**config.mk**
```make
export PLATFORM = asap7
export DESIGN_NAME = instr_fetch_unit
export DESIGN_NICKNAME = d
export VERILOG_FILES = /design/src/rtl/cpu_pkg.sv /design/src/rtl/fetch_queue.sv /design/src/rtl/instr_fetch_unit.sv
export SDC_FILE = /design/constraint.sdc
export NUM_CORES = 1
export LEC_CHECK = 0
export BUFFER_PORTS_ARGS = -buffer_cell BUFx4_ASAP7_75t_R
export CAP_MARGIN = 30
export CORE_MARGIN = 1
export CORE_UTILIZATION = 50
export CORNER = TC
export DETAILED_ROUTE_END_ITERATION = 7
export PLACE_DENSITY = 0.76
export SKIP_CTS_REPAIR_TIMING = 1
export SLEW_MARGIN = 10
export SYNTH_ARGS = -nofsm -noshare
export SYNTH_HDL_FRONTEND = slang
export SYNTH_HIERARCHICAL = 1
export SYNTH_MINIMUM_KEEP_SIZE = 0
export SYNTH_SLANG_ARGS = --single-unit
```
**constraint.sdc**
```tcl
# times in ps, capacitances in fF
create_clock -name clk -period 415 [get_ports clk]
set_input_delay 41.5 -clock clk [delete_from_list [all_inputs] [get_ports clk]]
set_output_delay 41.5 -clock clk [all_outputs]
set_load 2 [all_outputs]
```
**src/rtl/cpu_pkg.sv**
```systemverilog
// Shared fetch-side types: branch-select encoding, fetch FSM states, offset sign-extension helpers.
package cpu_pkg;

  typedef enum logic [1:0] {
    BR_LINK   = 2'b00,
    BR_COND   = 2'b01,
    BR_UNCOND = 2'b10,
    BR_SEQ    = 2'b11
  } br_sel_t;

  typedef enum logic [1:0] {
    S_IDLE,
    S_REQ,
    S_DISCARD
  } fetch_state_t;

  function automatic logic [15:0] sext8(input logic [7:0] v);
    return {{8{v[7]}}, v};
  endfunction

  function automatic logic [15:0] sext11(input logic [10:0] v);
    return {{5{v[10]}}, v};
  endfunction

endpackage

```
**src/rtl/fetch_queue.sv**
```systemverilog
// Synchronous FIFO with flush; push-to-head latency 1 cycle, push accepted at full only alongside a pop.
// Flush overrides push and pop in the same cycle.
module fetch_queue #(
  parameter int DEPTH = 2,
  parameter int WIDTH = 32
) (
  input  logic                     clk,
  input  logic                     reset,
  input  logic                     flush,
  input  logic                     push,
  input  logic [WIDTH-1:0]         push_dat,
  input  logic                     pop,
  output logic [WIDTH-1:0]         head_dat,
  output logic                     full,
  output logic                     empty,
  output logic [$clog2(DEPTH):0]   count
);
  localparam int AW = (DEPTH > 1) ? $clog2(DEPTH) : 1;
  localparam int CW = $clog2(DEPTH) + 1;

  logic [WIDTH-1:0] mem_q [DEPTH];
  logic [WIDTH-1:0] mem_d [DEPTH];
  logic [AW-1:0]    rd_ptr_q, rd_ptr_d, wr_ptr_q, wr_ptr_d;
  logic [CW-1:0]    cnt_q, cnt_d;
  logic             do_push, do_pop;

  assign full     = (cnt_q == CW'(DEPTH));
  assign empty    = (cnt_q == '0);
  assign count    = cnt_q;
  assign head_dat = mem_q[rd_ptr_q];

  always_comb begin
    mem_d    = mem_q;
    rd_ptr_d = rd_ptr_q;
    wr_ptr_d = wr_ptr_q;
    cnt_d    = cnt_q;
    do_pop   = pop & ~empty;
    do_push  = push & (~full | do_pop);
    if (flush) begin
      rd_ptr_d = '0;
      wr_ptr_d = '0;
      cnt_d    = '0;
    end else begin
      if (do_push) begin
        mem_d[wr_ptr_q] = push_dat;
        wr_ptr_d        = wr_ptr_q + AW'(1);
      end
      if (do_pop) rd_ptr_d = rd_ptr_q + AW'(1);
      cnt_d = cnt_q + CW'(do_push) - CW'(do_pop);
    end
  end

  always_ff @(posedge clk) begin
    if (reset) begin
      for (int i = 0; i < DEPTH; i++) mem_q[i] <= '0;
      rd_ptr_q <= '0;
      wr_ptr_q <= '0;
      cnt_q    <= '0;
    end else begin
      mem_q    <= mem_d;
      rd_ptr_q <= rd_ptr_d;
      wr_ptr_q <= wr_ptr_d;
      cnt_q    <= cnt_d;
    end
  end

endmodule

```
**src/rtl/instr_fetch_unit.sv**
```systemverilog
// Fetch front end: PC ownership, imem request FSM, redirect/kill, queued {PC,instr} to decode; ack->valid 1 cycle.
// Requests stop while the queue (counting the in-flight fetch) is full; FETCH_PERF_EN adds perf counters.
module instr_fetch_unit
  import cpu_pkg::*;
#(
  parameter int          QDEPTH   = 2,
  parameter logic [15:0] RESET_PC = 16'h0
) (
  input  logic        clk,
  input  logic        reset,
  output logic        imem_req,
  output logic [15:0] imem_addr,
  input  logic        imem_ack,
  input  logic [15:0] imem_rdata,
  output logic        instr_valid,
  input  logic        instr_ready,
  output logic [15:0] instr,
  output logic [15:0] PC,
  input  logic        redir_valid,
  input  logic [15:0] redir_pc,
  input  logic [15:0] redir_instr,
  input  logic [1:0]  brSel,
  input  logic        brEx,
  input  logic [15:0] brTarget
`ifdef FETCH_PERF_EN
  ,
  output logic [31:0] perf_stall_cnt,
  output logic [31:0] perf_redir_cnt
`endif
);
  localparam int CW = $clog2(QDEPTH) + 1;

  fetch_state_t state_q, state_d;
  logic [15:0]  fetch_pc_q, fetch_pc_d;
  logic [15:0]  addr_q, addr_d;
  br_sel_t      br_sel;
  logic         redir_take, ack_fire;
  logic [15:0]  redir_target;
  logic         q_push, q_pop, q_flush, q_full, q_empty;
  logic [31:0]  q_head;
  logic [CW-1:0] q_count;

  fetch_queue #(.DEPTH(QDEPTH), .WIDTH(32)) u_queue (
    .clk      (clk),
    .reset    (reset),
    .flush    (q_flush),
    .push     (q_push),
    .push_dat ({fetch_pc_q, imem_rdata}),
    .pop      (q_pop),
    .head_dat (q_head),
    .full     (q_full),
    .empty    (q_empty),
    .count    (q_count)
  );

  assign instr_valid = (q_count != '0);
  assign {PC, instr} = q_empty ? 32'h0 : q_head;
  assign imem_addr   = addr_q;

  always_comb begin
    br_sel       = br_sel_t'(brSel);
    redir_take   = redir_valid & (brEx | (br_sel != BR_SEQ));
    redir_target = redir_pc + 16'd1 + sext11(redir_instr[10:0]);
    if (brEx)                  redir_target = brTarget;
    else if (br_sel == BR_COND) redir_target = redir_pc + 16'd1 + sext8(redir_instr[7:0]);
  end

  always_ff @(posedge clk) begin
    if (reset) state_q <= S_IDLE;
    else       state_q <= state_d;
  end

  always_comb begin
    state_d = state_q;
    case (state_q)
      S_IDLE:    state_d = S_REQ;
      S_REQ:     if (redir_take && imem_req && !imem_ack) state_d = S_DISCARD;
      S_DISCARD: if (imem_ack) state_d = S_REQ;
      default:   state_d = S_IDLE;
    endcase
  end

  always_comb begin
    imem_req = 1'b0;
    case (state_q)
      S_REQ:     imem_req = ~q_full;
      S_DISCARD: imem_req = 1'b1;
      default:   imem_req = 1'b0;
    endcase
    ack_fire = imem_ack & imem_req;
    q_push   = ack_fire & (state_q == S_REQ) & ~redir_take;
    q_pop    = instr_valid & instr_ready & ~redir_take;
    q_flush  = redir_take;
  end

  // A discarding request keeps its original address until the stale ack returns.
  always_comb begin
    fetch_pc_d = fetch_pc_q;
    if (redir_take)                           fetch_pc_d = redir_target;
    else if (ack_fire && state_q == S_REQ)    fetch_pc_d = fetch_pc_q + 16'd1;
    addr_d = (state_d == S_DISCARD) ? addr_q : fetch_pc_d;
  end

  always_ff @(posedge clk) begin
    if (reset) begin
      fetch_pc_q <= RESET_PC;
      addr_q     <= RESET_PC;
    end else begin
      fetch_pc_q <= fetch_pc_d;
      addr_q     <= addr_d;
    end
  end

`ifdef FETCH_PERF_EN
  logic [31:0] stall_cnt_q, stall_cnt_d, redir_cnt_q, redir_cnt_d;

  always_comb begin
    stall_cnt_d = stall_cnt_q;
    redir_cnt_d = redir_cnt_q;
    if (!instr_valid && stall_cnt_q != 32'hFFFF_FFFF) stall_cnt_d = stall_cnt_q + 32'd1;
    if (redir_take && redir_cnt_q != 32'hFFFF_FFFF)   redir_cnt_d = redir_cnt_q + 32'd1;
  end

  always_ff @(posedge clk) begin
    if (reset) begin
      stall_cnt_q <= '0;
      redir_cnt_q <= '0;
    end else begin
      stall_cnt_q <= stall_cnt_d;
      redir_cnt_q <= redir_cnt_d;
    end
  end

  assign perf_stall_cnt = stall_cnt_q;
  assign perf_redir_cnt = redir_cnt_q;
`endif

endmodule

```
## Word level (Yosys, flattened, before mapping)

Index checks and enable logic that the tools add are counted.

| operators by class | value |
|---|---|
| add/subtract/negate cells | 8 |
| magnitude comparators | 3 |
| equal/unequal tests | 6 |
| mux-type cells | 15 |
| bitwise operators | 15 |
| reductions and logical operators | 10 |

Operator list:

| operator | number |
|---|---|
| 2-to-1 mux 32 bit | 5 |
| bitwise mux 64 bit | 1 |
| 2-to-1 mux 16 bit | 4 |
| adder 16 x 1 -> 16 bit (second input constant) | 2 |
| adder 16 bit | 2 |
| demux 32 bit (select 1 bit) | 1 |
| AND 1 bit | 8 |
| == test 2 bit (second input constant) | 3 |
| case mux 2 bit (3 select lines) | 1 |
| == test 2 x 1 -> 1 bit (second input constant) | 2 |
| greater-or-equal comparator 2 bit (second input constant) | 2 |
| logical AND 1 bit | 4 |
| logical NOT 2 bit | 2 |
| 2-to-1 mux 2 bit | 2 |
| inverter 1 -> 2 bit | 2 |
| inverter 1 bit | 3 |
| adder 1 bit (second input constant) | 2 |
| adder 2 x 1 -> 2 bit | 1 |
| < comparator 2 x 1 -> 1 bit (second input constant) | 1 |
| inequality test 2 bit (second input constant) | 1 |
| OR 1 bit | 2 |
| case mux 1 bit (2 select lines) | 1 |
| AND reduction 2 bit | 1 |
| nonzero test 2 bit | 1 |
| 3 further kinds | 3 |

| storage, ports and cells | value |
|---|---|
| bits in registers | 102 |
| output and inout bits | 50 |

## Depth between registers and ports, before layout

Gate-level depths: netlist (run 1).

| depth | value |
|---|---|
| depth in word-level cells | 10 |
| depth in mapped cells | 15 |

## Cells and area by module

The synthesis (run 1) kept the hierarchy.

By module, submodules not included:

| module | times used | cells each | area an instance (µm²) | sequential area each (µm²) |
|---|---|---|---|---|
| instr_fetch_unit | 1 | 469 | 53.377 | 9.914 |
| fetch_queue | 1 | 388 | 47.283 | 19.829 |

## Worst setup path before layout (run 1)

No wires, ideal clock.

| path | value |
|---|---|
| path type | flip-flop to flip-flop |
| start point | reg u_queue.cnt_q[1], in the netlist u_queue/count[1] |
| end point | reg addr_q[15], in the netlist imem_addr[15] |
| library setup time | 17.0 ps |
| arrival time | 439.6 ps |
| data required time | 398.0 ps |
| slack | -41.5 ps |
| cell stages (with the launch flop) | 14 |
| period minus slack after synthesis | 456.5 ps |
| path through | DFFHQNx1 > INVx1 > AND2x2 > OR2x6 > OR5x1 > BUFx6f > OR3x1 > OR3x1 > OR3x1 > OR3x1 > OAI21x1 > AND4x2 > AO22x1 > AO21x2 |

| between the ends | value |
|---|---|
| cells in the longest elaborated chain, start to end | 8 |

Ends and longest elaborated chain:

| item | RTL line | source |
|---|---|---|
| start: declaration | fetch_queue.sv:24 | `logic [CW-1:0] cnt_q, cnt_d;` |
| start signal: assignment | fetch_queue.sv:63 | `cnt_q <= cnt_d;` |
| == test 2 bit * | fetch_queue.sv:27 | `assign full = (cnt_q == CW'(DEPTH));` |
| net q_full | instr_fetch_unit.sv:39 | `logic q_push, q_pop, q_flush, q_full, q_empty;` |
| inverter 1 bit * | instr_fetch_unit.sv:86 | `S_REQ: imem_req = ~q_full;` |
| case mux 1 bit (2 select lines) * | instr_fetch_unit.sv:85 | `case (state_q)` |
| logical AND 1 bit (2 in series) | instr_fetch_unit.sv:77 | `S_REQ: if (redir_take && imem_req && !imem_ack) state_d = S_DISCARD;` |
| 2-to-1 mux 2 bit | instr_fetch_unit.sv:77 |  |
| case mux 2 bit (3 select lines) | instr_fetch_unit.sv:75 | `case (state_q)` |
| == test 2 bit | instr_fetch_unit.sv:101 | `addr_d = (state_d == S_DISCARD) ? addr_q : fetch_pc_d;` |
| end signal: assignment | instr_fetch_unit.sv:110 | `addr_q <= addr_d;` |
| end: declaration | instr_fetch_unit.sv:35 | `logic [15:0] addr_q, addr_d;` |

The timed path passes the listed nets; every way through them passes the cells marked *.
A chain may end at the register's enable or synchronous reset.

## Worst setup path after layout (run 1)

Same ends and word-level chain as after synthesis.

==> results.toml, run 1 <==
[worst_setup_path]
endpoint_kind = "flip-flop"
startpoint_type = "flip-flop"
cp.required_ps = 481
worstSetupPathType = "flip-flop to flip-flop"
cp.arrival_ps = 489
reg2reg_slack_ps = -7
cp_max_fo = 4

[floorplanning]
initial_core_util = 0.507
die_area_um2 = 262
die_h_um = 16.2
core_um2 = 199
die_w_um = 16.2
io-pin-count = 122
core.rowCount = 52

[timing]
worst_slack_ps = -7.39
hold_ws_ps = 10.7
timing.fmax_ghz = 2.37
finalCritPeriodShare = 1.02
rsz0062_at_grt = "yes"
drv_slew = 0
tightest_slew_ps = 136
finClkSkew_ps = 6.25
finalCriticalPeriod_ps = 422
setup_viol = 1
relSlewSlack = 0.576
hold_viol_final = 0

[global_route]
grt_max_degree = 53
first_global_vias = 7079
grt_pass1_wl_um = 3190
overflow = 0
gr-usage-all-layers = 0.0899

[final_layout]
area.sequential_um2 = 29.8
multiInputGateArea_um2 = 60.4
areaGrowthSynthToFinish_pct = 18.6
nFillCells = 1107
diodes = 0
nets = 1066
fin_util = 0.601
drive_above_1_share = 0.478

[power_and_ir_drop]
irDropWorstVdd_uv = 2050
cellPowerDensity_nw_per_um2 = 6050
total_leakage_power_nw = 122

[placed_design]
port_buffers = 116
gp_congestion = 0.532
dpl.hpwl_um = 1490

[detailed_routing]
wl_m4_um = 171
drtIter0Drc = 196
ant_nets = 0
routed_wirelength_um = 1950
dr_total_vias = 7483
drc = 0
dr.pass1.iters = 4
viasPerCell = 6.80
wl_m3_um = 979
route.layer.m2.wl_um = 751
wl_per_cell_um = 1.77

[yosys]
synth_top_area_frac = 0.295
netlist_area_um2 = 101
ys_warn_count = 33
avgSynthCellArea_um2 = 0.117
ys_ff_latch = 102
synth_top_area_cell = "DFFHQNx1"
syn-instance-count = 857
ys_seq_area_frac = 0.295
synthTopCellsByArea = "DFFHQNx1 30%, OA211x2 9.3%, AO21x1 7.7%, OA21x2 6.0%, INVx1 5.7%"
syn_nets = 931
synthDistinctLibCells = 45

[job]
maxCapViolations = 0

[clocking]
cts_tree = "done"
clk_pin_slew_worst_paths_ps = 31
cts_root_buf = "BUFx4"
clock-sinks = 102
clock_latency_ps = 67
clock_path_buffers = 2
cts_made_buffers = 9
h-tree-depth = 3

[run_status]
violations = "negative setup slack"
outcome = "finished, violations left"

[hold_path]
hold_class = "primary input to flip-flop"
==> registers in the layout, summed over array words and instances, names as in the netlist <==
name	flops
u_queue/wr_ptr_q	1
u_queue/rd_ptr_q	1
u_queue/mem_q	64
u_queue/count	2
imem_addr	16
fetch_pc_q	16
state_q	2
==> cells in the mapped netlist <==
cell type	instances
XOR2x2	8
AOI221x1	3
FAx1	2
OR3x1	30
OR5x1	3
INVx3	1
OAI21x1	11
XNOR2x2	34
INVx1	131
OA222x2	1
OA21x2	59
AO32x1	1
OA211x2	80
NAND2x1	57
AND5x1	1
OA22x2	10
AO21x1	89
AO211x2	1
BUFx4f	1
OR4x1	5
AOI211x1	3
AND4x2	1
OAI22x1	1
AO21x2	1
AO22x1	2
AOI21x1	16
AND2x2	54
OR2x2	13
BUFx6f	4
NOR2x1	11
OR2x6	1
AO31x2	2
BUFx3	8
NOR3x1	4
AND5x2	2
AND4x1	13
MAJx2	2
OR3x2	1
NAND2x2	2
AND3x1	34
AO222x2	1
DFFHQNx1	102
NAND3x1	3
AOI22x1	2
BUFx2	46
==> power by group <==
group / switching, W / internal, W / leakage, nW
sequential: 0.00000923 / 0.000309 / 22.7
combinational: 0.0000847 / 0.000111 / 95.7
clock: 0.0000985 / 0.000110 / 3.30
==> layout by cell type (no fill, tap or decap), types with 3 or more instances in the layout <==
cell,count
INVx1,129
BUFx4,125
DFFHQNx1,101
AO21x1,89
OA211x2,80
BUFx3,65
OA21x2,59
NAND2x1,57
AND2x2,54
XNOR2x2,34
AND3x1,34
OR3x1,30
AOI21x1,16
OR2x2,13
AND4x1,13
OAI21x1,11
NOR2x1,11
OA22x2,10
XOR2x2,8
OR4x1,5
NOR3x1,4
AOI211x1,3
NAND3x1,3
OR5x1,3
AOI221x1,3
==> worst max-delay path, stage by stage, from the launching register on <==
cell and delay [ps]:
DFFHQNx1 62, INVx2 10, AND2x2 21, OR2x6 25, OR5x1 53, OR3x1 36, OR3x1 34, OR3x1 34
OR3x1 41, OR3x1 32, AND4x2 20, AO22x2 26, AO21x2 25
==> kinds of logic (layout without fill, tap and decap cells) <==
kind of cell	after synthesis	after routing	share of synthesized area
AO/OA/AOI/OAI	283	283	0.306
XOR/XNOR	42	42	0.0669
adder cells (fa/ha/maj)	4	4	0.00666
buffers and inverters	191	331	0.105
flip-flops	102	102	0.295
AND/OR/NAND/NOR	235	235	0.220
==> routing by layer <==
layer | up-vias | GRT usage | share of wire
M7 | - | 0 | 0
M2 | 3908 | 0.195 | 0.39
M6 | 0 | 0 | 0
M1 | 3177 | - | -
M4 | 60 | 0.0314 | 0.088
M5 | 0 | 0.0202 | 0.024
M3 | 338 | 0.189 | 0.50
==> final cells by class <==
type,count,area share
multi-input cells,564,0.506
flip-flops and latches,102,0.249
repair buffers,183,0.149
inverters,132,0.0489
well taps,104,0.0254
clock buffers,15,0.0193
clock inverters,1,0.00269
==> path summary, 6_finish.rpt <==
check / from / end / cells after the start
worst max-delay path: u_queue/count[1] / imem_addr[15] / 12
worst min-delay path: imem_rdata[7] / u_queue/mem_q[7] / 2
worst max register to register: u_queue/count[1] / imem_addr[15] / 12
worst min register to register: imem_addr[12] / imem_addr[12] / 1
==> stage by stage <==
stage	std cells	total power, W	cell area (um2)	TNS (ps)	setup slack (ps)
2_1_floorplan	857	0.000473	101	-161	-31.8
4_1_cts	1098	0.000724	119	-9.69	-8.84
3_3_place_gp	1082	0.000525	116	-285	-37.8
5_1_grt	1101	0.000741	119	-38.9	-17.3
6_report	1101	0.000722	119	-7.39	-7.39
3_5_place_dp	1082	0.000526	116	-350	-43.9
No activity file was read; power rests on OpenSTA's default activity.
==> inputs of run 2 (changes only) <==
- PLACE_DENSITY: 0.76 -> 0.73
- clock period: 415 -> 420 ps (I/O delays scaled with it)
==> run 2 against run 1 <==
Effect of this change: the run still ends with negative setup slack unresolved; sequential power shrank 1%; critical path type unchanged; global-route usage is essentially flat; hold slack lost 1.6 ps; highest routed layer unchanged; clock power shrank 11%; flip-flop and latch count is the same; cell area shrank 0.65%; first-iteration DRC count shrank 27%; maximum frequency shrank 1.0%; largest cell class unchanged; clock-buffer cell count shrank 3; die area is the same.
==> results.toml, run 2 (synthesized netlist as in run 1, its figures left out) <==
[floorplanning]
die_w_um = 16.2
die_area_um2 = 262
die_h_um = 16.2
core_um2 = 199
initial_core_util = 0.507
io-pin-count = 122
core.rowCount = 52

[worst_setup_path]
cp.arrival_ps = 492
crit_chain = "INVx2 -> AND2x2 -> OR2x6 -> OR5x1 -> OR3x1 -> OR3x1 -> OR3x1 -> OR3x1 -> OR3x1 -> AND4x2 -> AO22x1 -> AO21x2"
endpoint_kind = "flip-flop"
worst_path_most_repeated_cell = "OR3x1"
worstSetupPathType = "flip-flop to flip-flop"
critPathSlowestCell = "DFFHQNx1"
cp.required_ps = 485
reg2reg_slack_ps = -7
critPathMaxStageDelay_ps = 62
cp_max_fo = 4
startpoint_type = "flip-flop"

[timing]
finalCritPeriodShare = 1.02
rsz0062_at_grt = "yes"
timing.fmax_ghz = 2.34
setup_viol = 1
worst_slack_ps = -6.64
tightest_slew_ps = 128
hold_viol_final = 0
finalCriticalPeriod_ps = 427
relSlewSlack = 0.600
finClkSkew_ps = 5.74
drv_slew = 0

[global_route]
grt_pass1_wl_um = 3160
overflow = 0
first_global_vias = 7028
gr-usage-all-layers = 0.0901
grt_max_degree = 65

[clocking]
clock_path_buffers = 2
cts_root_buf = "BUFx4"
clock_latency_ps = 69
cts_tree = "done"
h-tree-depth = 3
clk_pin_slew_worst_paths_ps = 32
cts_made_buffers = 9
clock-sinks = 102

[detailed_routing]
routed_wirelength_um = 1930
wl_per_cell_um = 1.76
ant_nets = 0
dr_total_vias = 7389
wl_m4_um = 183
dr.pass1.iters = 4
route.layer.m2.wl_um = 749
drc = 0
drtIter0Drc = 144
wl_m3_um = 940
viasPerCell = 6.75

[power_and_ir_drop]
cellPowerDensity_nw_per_um2 = 5820
total_leakage_power_nw = 121
irDropWorstVdd_uv = 2010

[hold_path]
hold_class = "primary input to flip-flop"

[final_layout]
area.sequential_um2 = 29.8
fin_util = 0.597
areaGrowthSynthToFinish_pct = 17.8
largest_register = "u_queue/mem_q"
drive_above_1_share = 0.474
nets = 1060
final_common_cell = "INVx1"
diodes = 0
nFillCells = 1097
final_cell_mix = "129 x INVx1, 125 x BUFx4, 101 x DFFHQNx1, 89 x AO21x1, 80 x OA211x2"
multiInputGateArea_um2 = 60.4
largest_reg_flops = 64

[placed_design]
port_buffers = 116
gp_congestion = 0.540
dpl.hpwl_um = 1460
preCtsSetupSlack_ps = -37.2

[run_status]
outcome = "finished, violations left"
violations = "negative setup slack"

[job]
maxCapViolations = 0
==> run 2: worst max-delay path, delay by kind of cell (launching register included) <==
family          cells  cell delay [ps]
compound gates      2               51
flops               1               62
simple gates        9              296
buf+inv             1               14
==> run 2: per-stage QoR <==
step	area [um2]	TNS (ps)	instances	total power, W	hold WS [ps]
finish	119	-6.64	1095	0.000691	9.10
global placement	116	-215	1075	0.000517	62.1
global route	119	-24.5	1095	0.000709	4.11
CTS	118	-7.17	1091	0.000692	-2.03
floorplan	101	-114	857	0.000467	56.1
detailed placement	116	-246	1075	0.000517	60.4
==> run 2: area by class of cell <==
cell class	instances	share of cell area
Clock inverter	4	0.00504
Inverter	132	0.0492
Tap cell	104	0.0256
Multi-Input combinational cell	564	0.509
Sequential cell	102	0.251
Timing Repair Buffer	177	0.146
Clock buffer	12	0.0141
==> run 2: final timing paths <==
path / startpoint / endpoint / cells after the start
hold / removal: imem_rdata[12] / u_queue/mem_q[44] / 2
setup / recovery: u_queue/count[1] / imem_addr[15] / 12
setup reg to reg: u_queue/count[1] / imem_addr[15] / 12
hold reg to reg: imem_addr[12] / imem_addr[12] / 1
==> run 2: layer usage <==
| layer | GRT usage | vias up | part of all wire |
|---|---|---|---|
| M1 | - | 3165 | - |
| M2 | 0.195 | 3855 | 0.39 |
| M3 | 0.182 | 302 | 0.49 |
| M4 | 0.0354 | 67 | 0.095 |
| M5 | 0.0262 | 0 | 0.030 |
| M6 | 0 | 0 | 0 |
| M7 | 0 | - | 0 |
==> run 2: power breakdown <==
| part | switching, W | internal [W] | leakage [nW] |
|---|---|---|---|
| sequential | 0.00000917 | 0.000305 | 22.7 |
| combinational | 0.0000827 | 0.000108 | 95.5 |
| clock | 0.000104 | 0.0000826 | 2.71 |
| total | 0.000196 | 0.000495 | 121 |
==> inputs of run 3 (changes only) <==
- ABC_AREA: unset -> 1
==> run 3 against run 2 <==
Effect of this change: the flow now finishes without violations; non-clock buffer count shrank 41; cell area grew 3.2%; core utilization shrank 2.3 points; hold slack lost 4.5 ps; sequential share of layout area shrank 0.78 points; synthesized area grew 7.2%; critical path depth grew 1; combinational power shrank 5%; via count grew 0.60%; register-to-register slack gained 26 ps; critical endpoint is now imem_addr[14].
==> results.toml, run 3 <==
[final_layout]
final_cell_count_no_fill = 1176
postLayoutCellArea_um2 = 122
nets = 1137
drive_above_1_share = 0.257
areaGrowthSynthToFinish_pct = 13.4
final_common_cell = "INVx1"
diodes = 0
largest_register = "u_queue/mem_q"
final_cell_mix = "157 x INVx1, 141 x NAND2x1, 125 x BUFx4, 116 x NOR2x1, 110 x AOI21x1"
nFillCells = 1227
largest_reg_flops = 64

[clocking]
cts_made_buffers = 9
cts_root_buf = "BUFx4"
clock-sinks = 102
clk_pin_slew_worst_paths_ps = 31
cts_tree = "done"
clock_path_buffers = 2
clock_latency_ps = 66
h-tree-depth = 3

[worst_setup_path]
endpoint_kind = "flip-flop"
startpoint_type = "flip-flop"
worstRegToRegCells = 13
worstSetupPathType = "flip-flop to flip-flop"
cp_max_fo = 5
cp.required_ps = 472
cp.arrival_ps = 452
reg2reg_slack_ps = 19

[yosys]
synthDistinctLibCells = 39
synth_compound_area_frac = 0.284
ys.flop_type = "DFFHQNx1"
synth_top_area_cell = "DFFHQNx1"
synth-xor-area-share = 0.0478
synth_top_area_frac = 0.276
ys_warn_count = 33
async_flop_share = 0
syn-instance-count = 964
synth_common_cells = "157 x INVx1, 141 x NAND2x1, 116 x NOR2x1"
ys_seq_area_frac = 0.276
ys_ff_latch = 102
synth_comb_area_leader = "compound AO/OA/AOI/OAI gates"
synth_fa_ha_area_frac = 0.00621
synthSimpleGateAreaFrac = 0.276
syn_nets = 1038
synthTopCellsByArea = "DFFHQNx1 28%, AOI21x1 12%, NAND2x1 11%, NOR2x1 9.4%, AO21x1 7.6%"
avgSynthCellArea_um2 = 0.112
yosys.cell_count.top_type = "INVx1"
netlist_area_um2 = 108

[floorplanning]
die_w_um = 16.7
die_h_um = 16.7
die_area_um2 = 279
core.rowCount = 54
initial_core_util = 0.506
core_um2 = 213
io-pin-count = 122

[placed_design]
dpl.cell_count = 1155
preCtsSetupSlack_ps = 10.6
dpl.hpwl_um = 1460
placed_area_um2 = 120
gp_congestion = 0.546
port_buffers = 116

[detailed_routing]
wl_per_cell_um = 1.62
routed_wirelength_um = 1900
drtIter0Drc = 110
viasPerCell = 6.32
route.layer.m2.wl_um = 748
ant_nets = 0
dr.pass1.iters = 3
dr_total_vias = 7433
wl_m4_um = 152
drc = 0
wl_m3_um = 951

[global_route]
grt_max_degree = 65
grt_pass1_wl_um = 3180
gr-usage-all-layers = 0.0855
first_global_vias = 7055
overflow = 0

[timing]
setup_viol = 0
drv_slew = 0
worst_slack_ps = 19.4
rsz0062_at_grt = "no"
tightest_slew_ps = 180
finalCriticalPeriod_ps = 401
finClkSkew_ps = 5.18
tns_ps = 0
relSlewSlack = 0.437
finalCritPeriodShare = 0.954
hold_viol_final = 0
timing.fmax_ghz = 2.50

[run_status]
outcome = "complete, no violations"

[power_and_ir_drop]
finalPower_w = 0.000670
cellPowerDensity_nw_per_um2 = 5470
total_leakage_power_nw = 111
irDropWorstVdd_uv = 2330

[hold_path]
hold_class = "primary input to flip-flop"
min_delay_path_depth = 3

[job]
maxCapViolations = 0
## run 3: changes by cell type after synthesis, moves of 20 or more
cell,previous run,this run
INVx1,131,157
OAI21x1,11,40
XNOR2x2,34,5
BUFx2,46,26
AOI21x1,16,110
NOR2x1,11,116
AND2x2,54,20
OR3x1,30,7
NAND2x1,57,141
OA211x2,80,4
AND3x1,34,11
OA21x2,59,32
## run 3: layout make-up
| class | count | area, um2 | area share |
|---|---|---|---|
| Multi-Input combinational cell | 650 | 66.3 | 0.542 |
| Sequential cell | 102 | 29.8 | 0.243 |
| Clock buffer | 13 | 1.79 | 0.0146 |
| Timing Repair Buffer | 136 | 13.8 | 0.112 |
| Tap cell | 108 | 3.15 | 0.0257 |
| Inverter | 164 | 7.36 | 0.0601 |
| Clock inverter | 3 | 0.248 | 0.00202 |
## run 3: kinds of logic after synthesis
group	after synthesis
simple gates	325
compound gates	289
buf+inv	212
flops	102
xor+xnor	32
fa+ha+maj	4
## run 3: worst paths after layout
kind                      from           endpoint
max           u_queue/count[0]      imem_addr[14]
min              imem_rdata[8]  u_queue/mem_q[40]
max reg2reg   u_queue/count[0]      imem_addr[14]
min reg2reg  u_queue/mem_q[29]  u_queue/mem_q[29]
## run 3: worst max-delay path, cell delays in order, from the launching register on
cell,delay (ps)
DFFHQNx1,70
INVx5,14
NOR2x2,11
INVx1,12
AND3x1,31
NAND2x1,23
OR4x1,51
NOR2x1,28
AND3x2,42
NAND2x1,20
OR3x1,35
AOI21x1,18
OAI21x1,14
AOI21x1,14
## run 3: report_power, final
part / switching [W] / leakage [nW] / total, W / internal (W)
clock: 0.0000978 / 2.65 / 0.000182 / 0.0000845
combinational: 0.0000992 / 85.5 / 0.000180 / 0.0000808
sequential: 0.00000648 / 22.6 / 0.000307 / 0.000301
## run 3: metal layers
metal	share of wire	up-vias	global-route usage
M2	0.39	3891	0.189
M1	-	3215	-
M6	0	0	0
M5	0.027	0	0.0220
M3	0.50	267	0.177
M4	0.080	60	0.0267
M7	0	-	0
## run 3: per-stage QoR
step                       util  hold WS [ps]
after CTS                 0.572          1.82
after global placement    0.562          66.3
after global routing      0.574         0.948
after detailed placement  0.562          66.8
final                     0.574          4.57
after floorplan               -          50.7
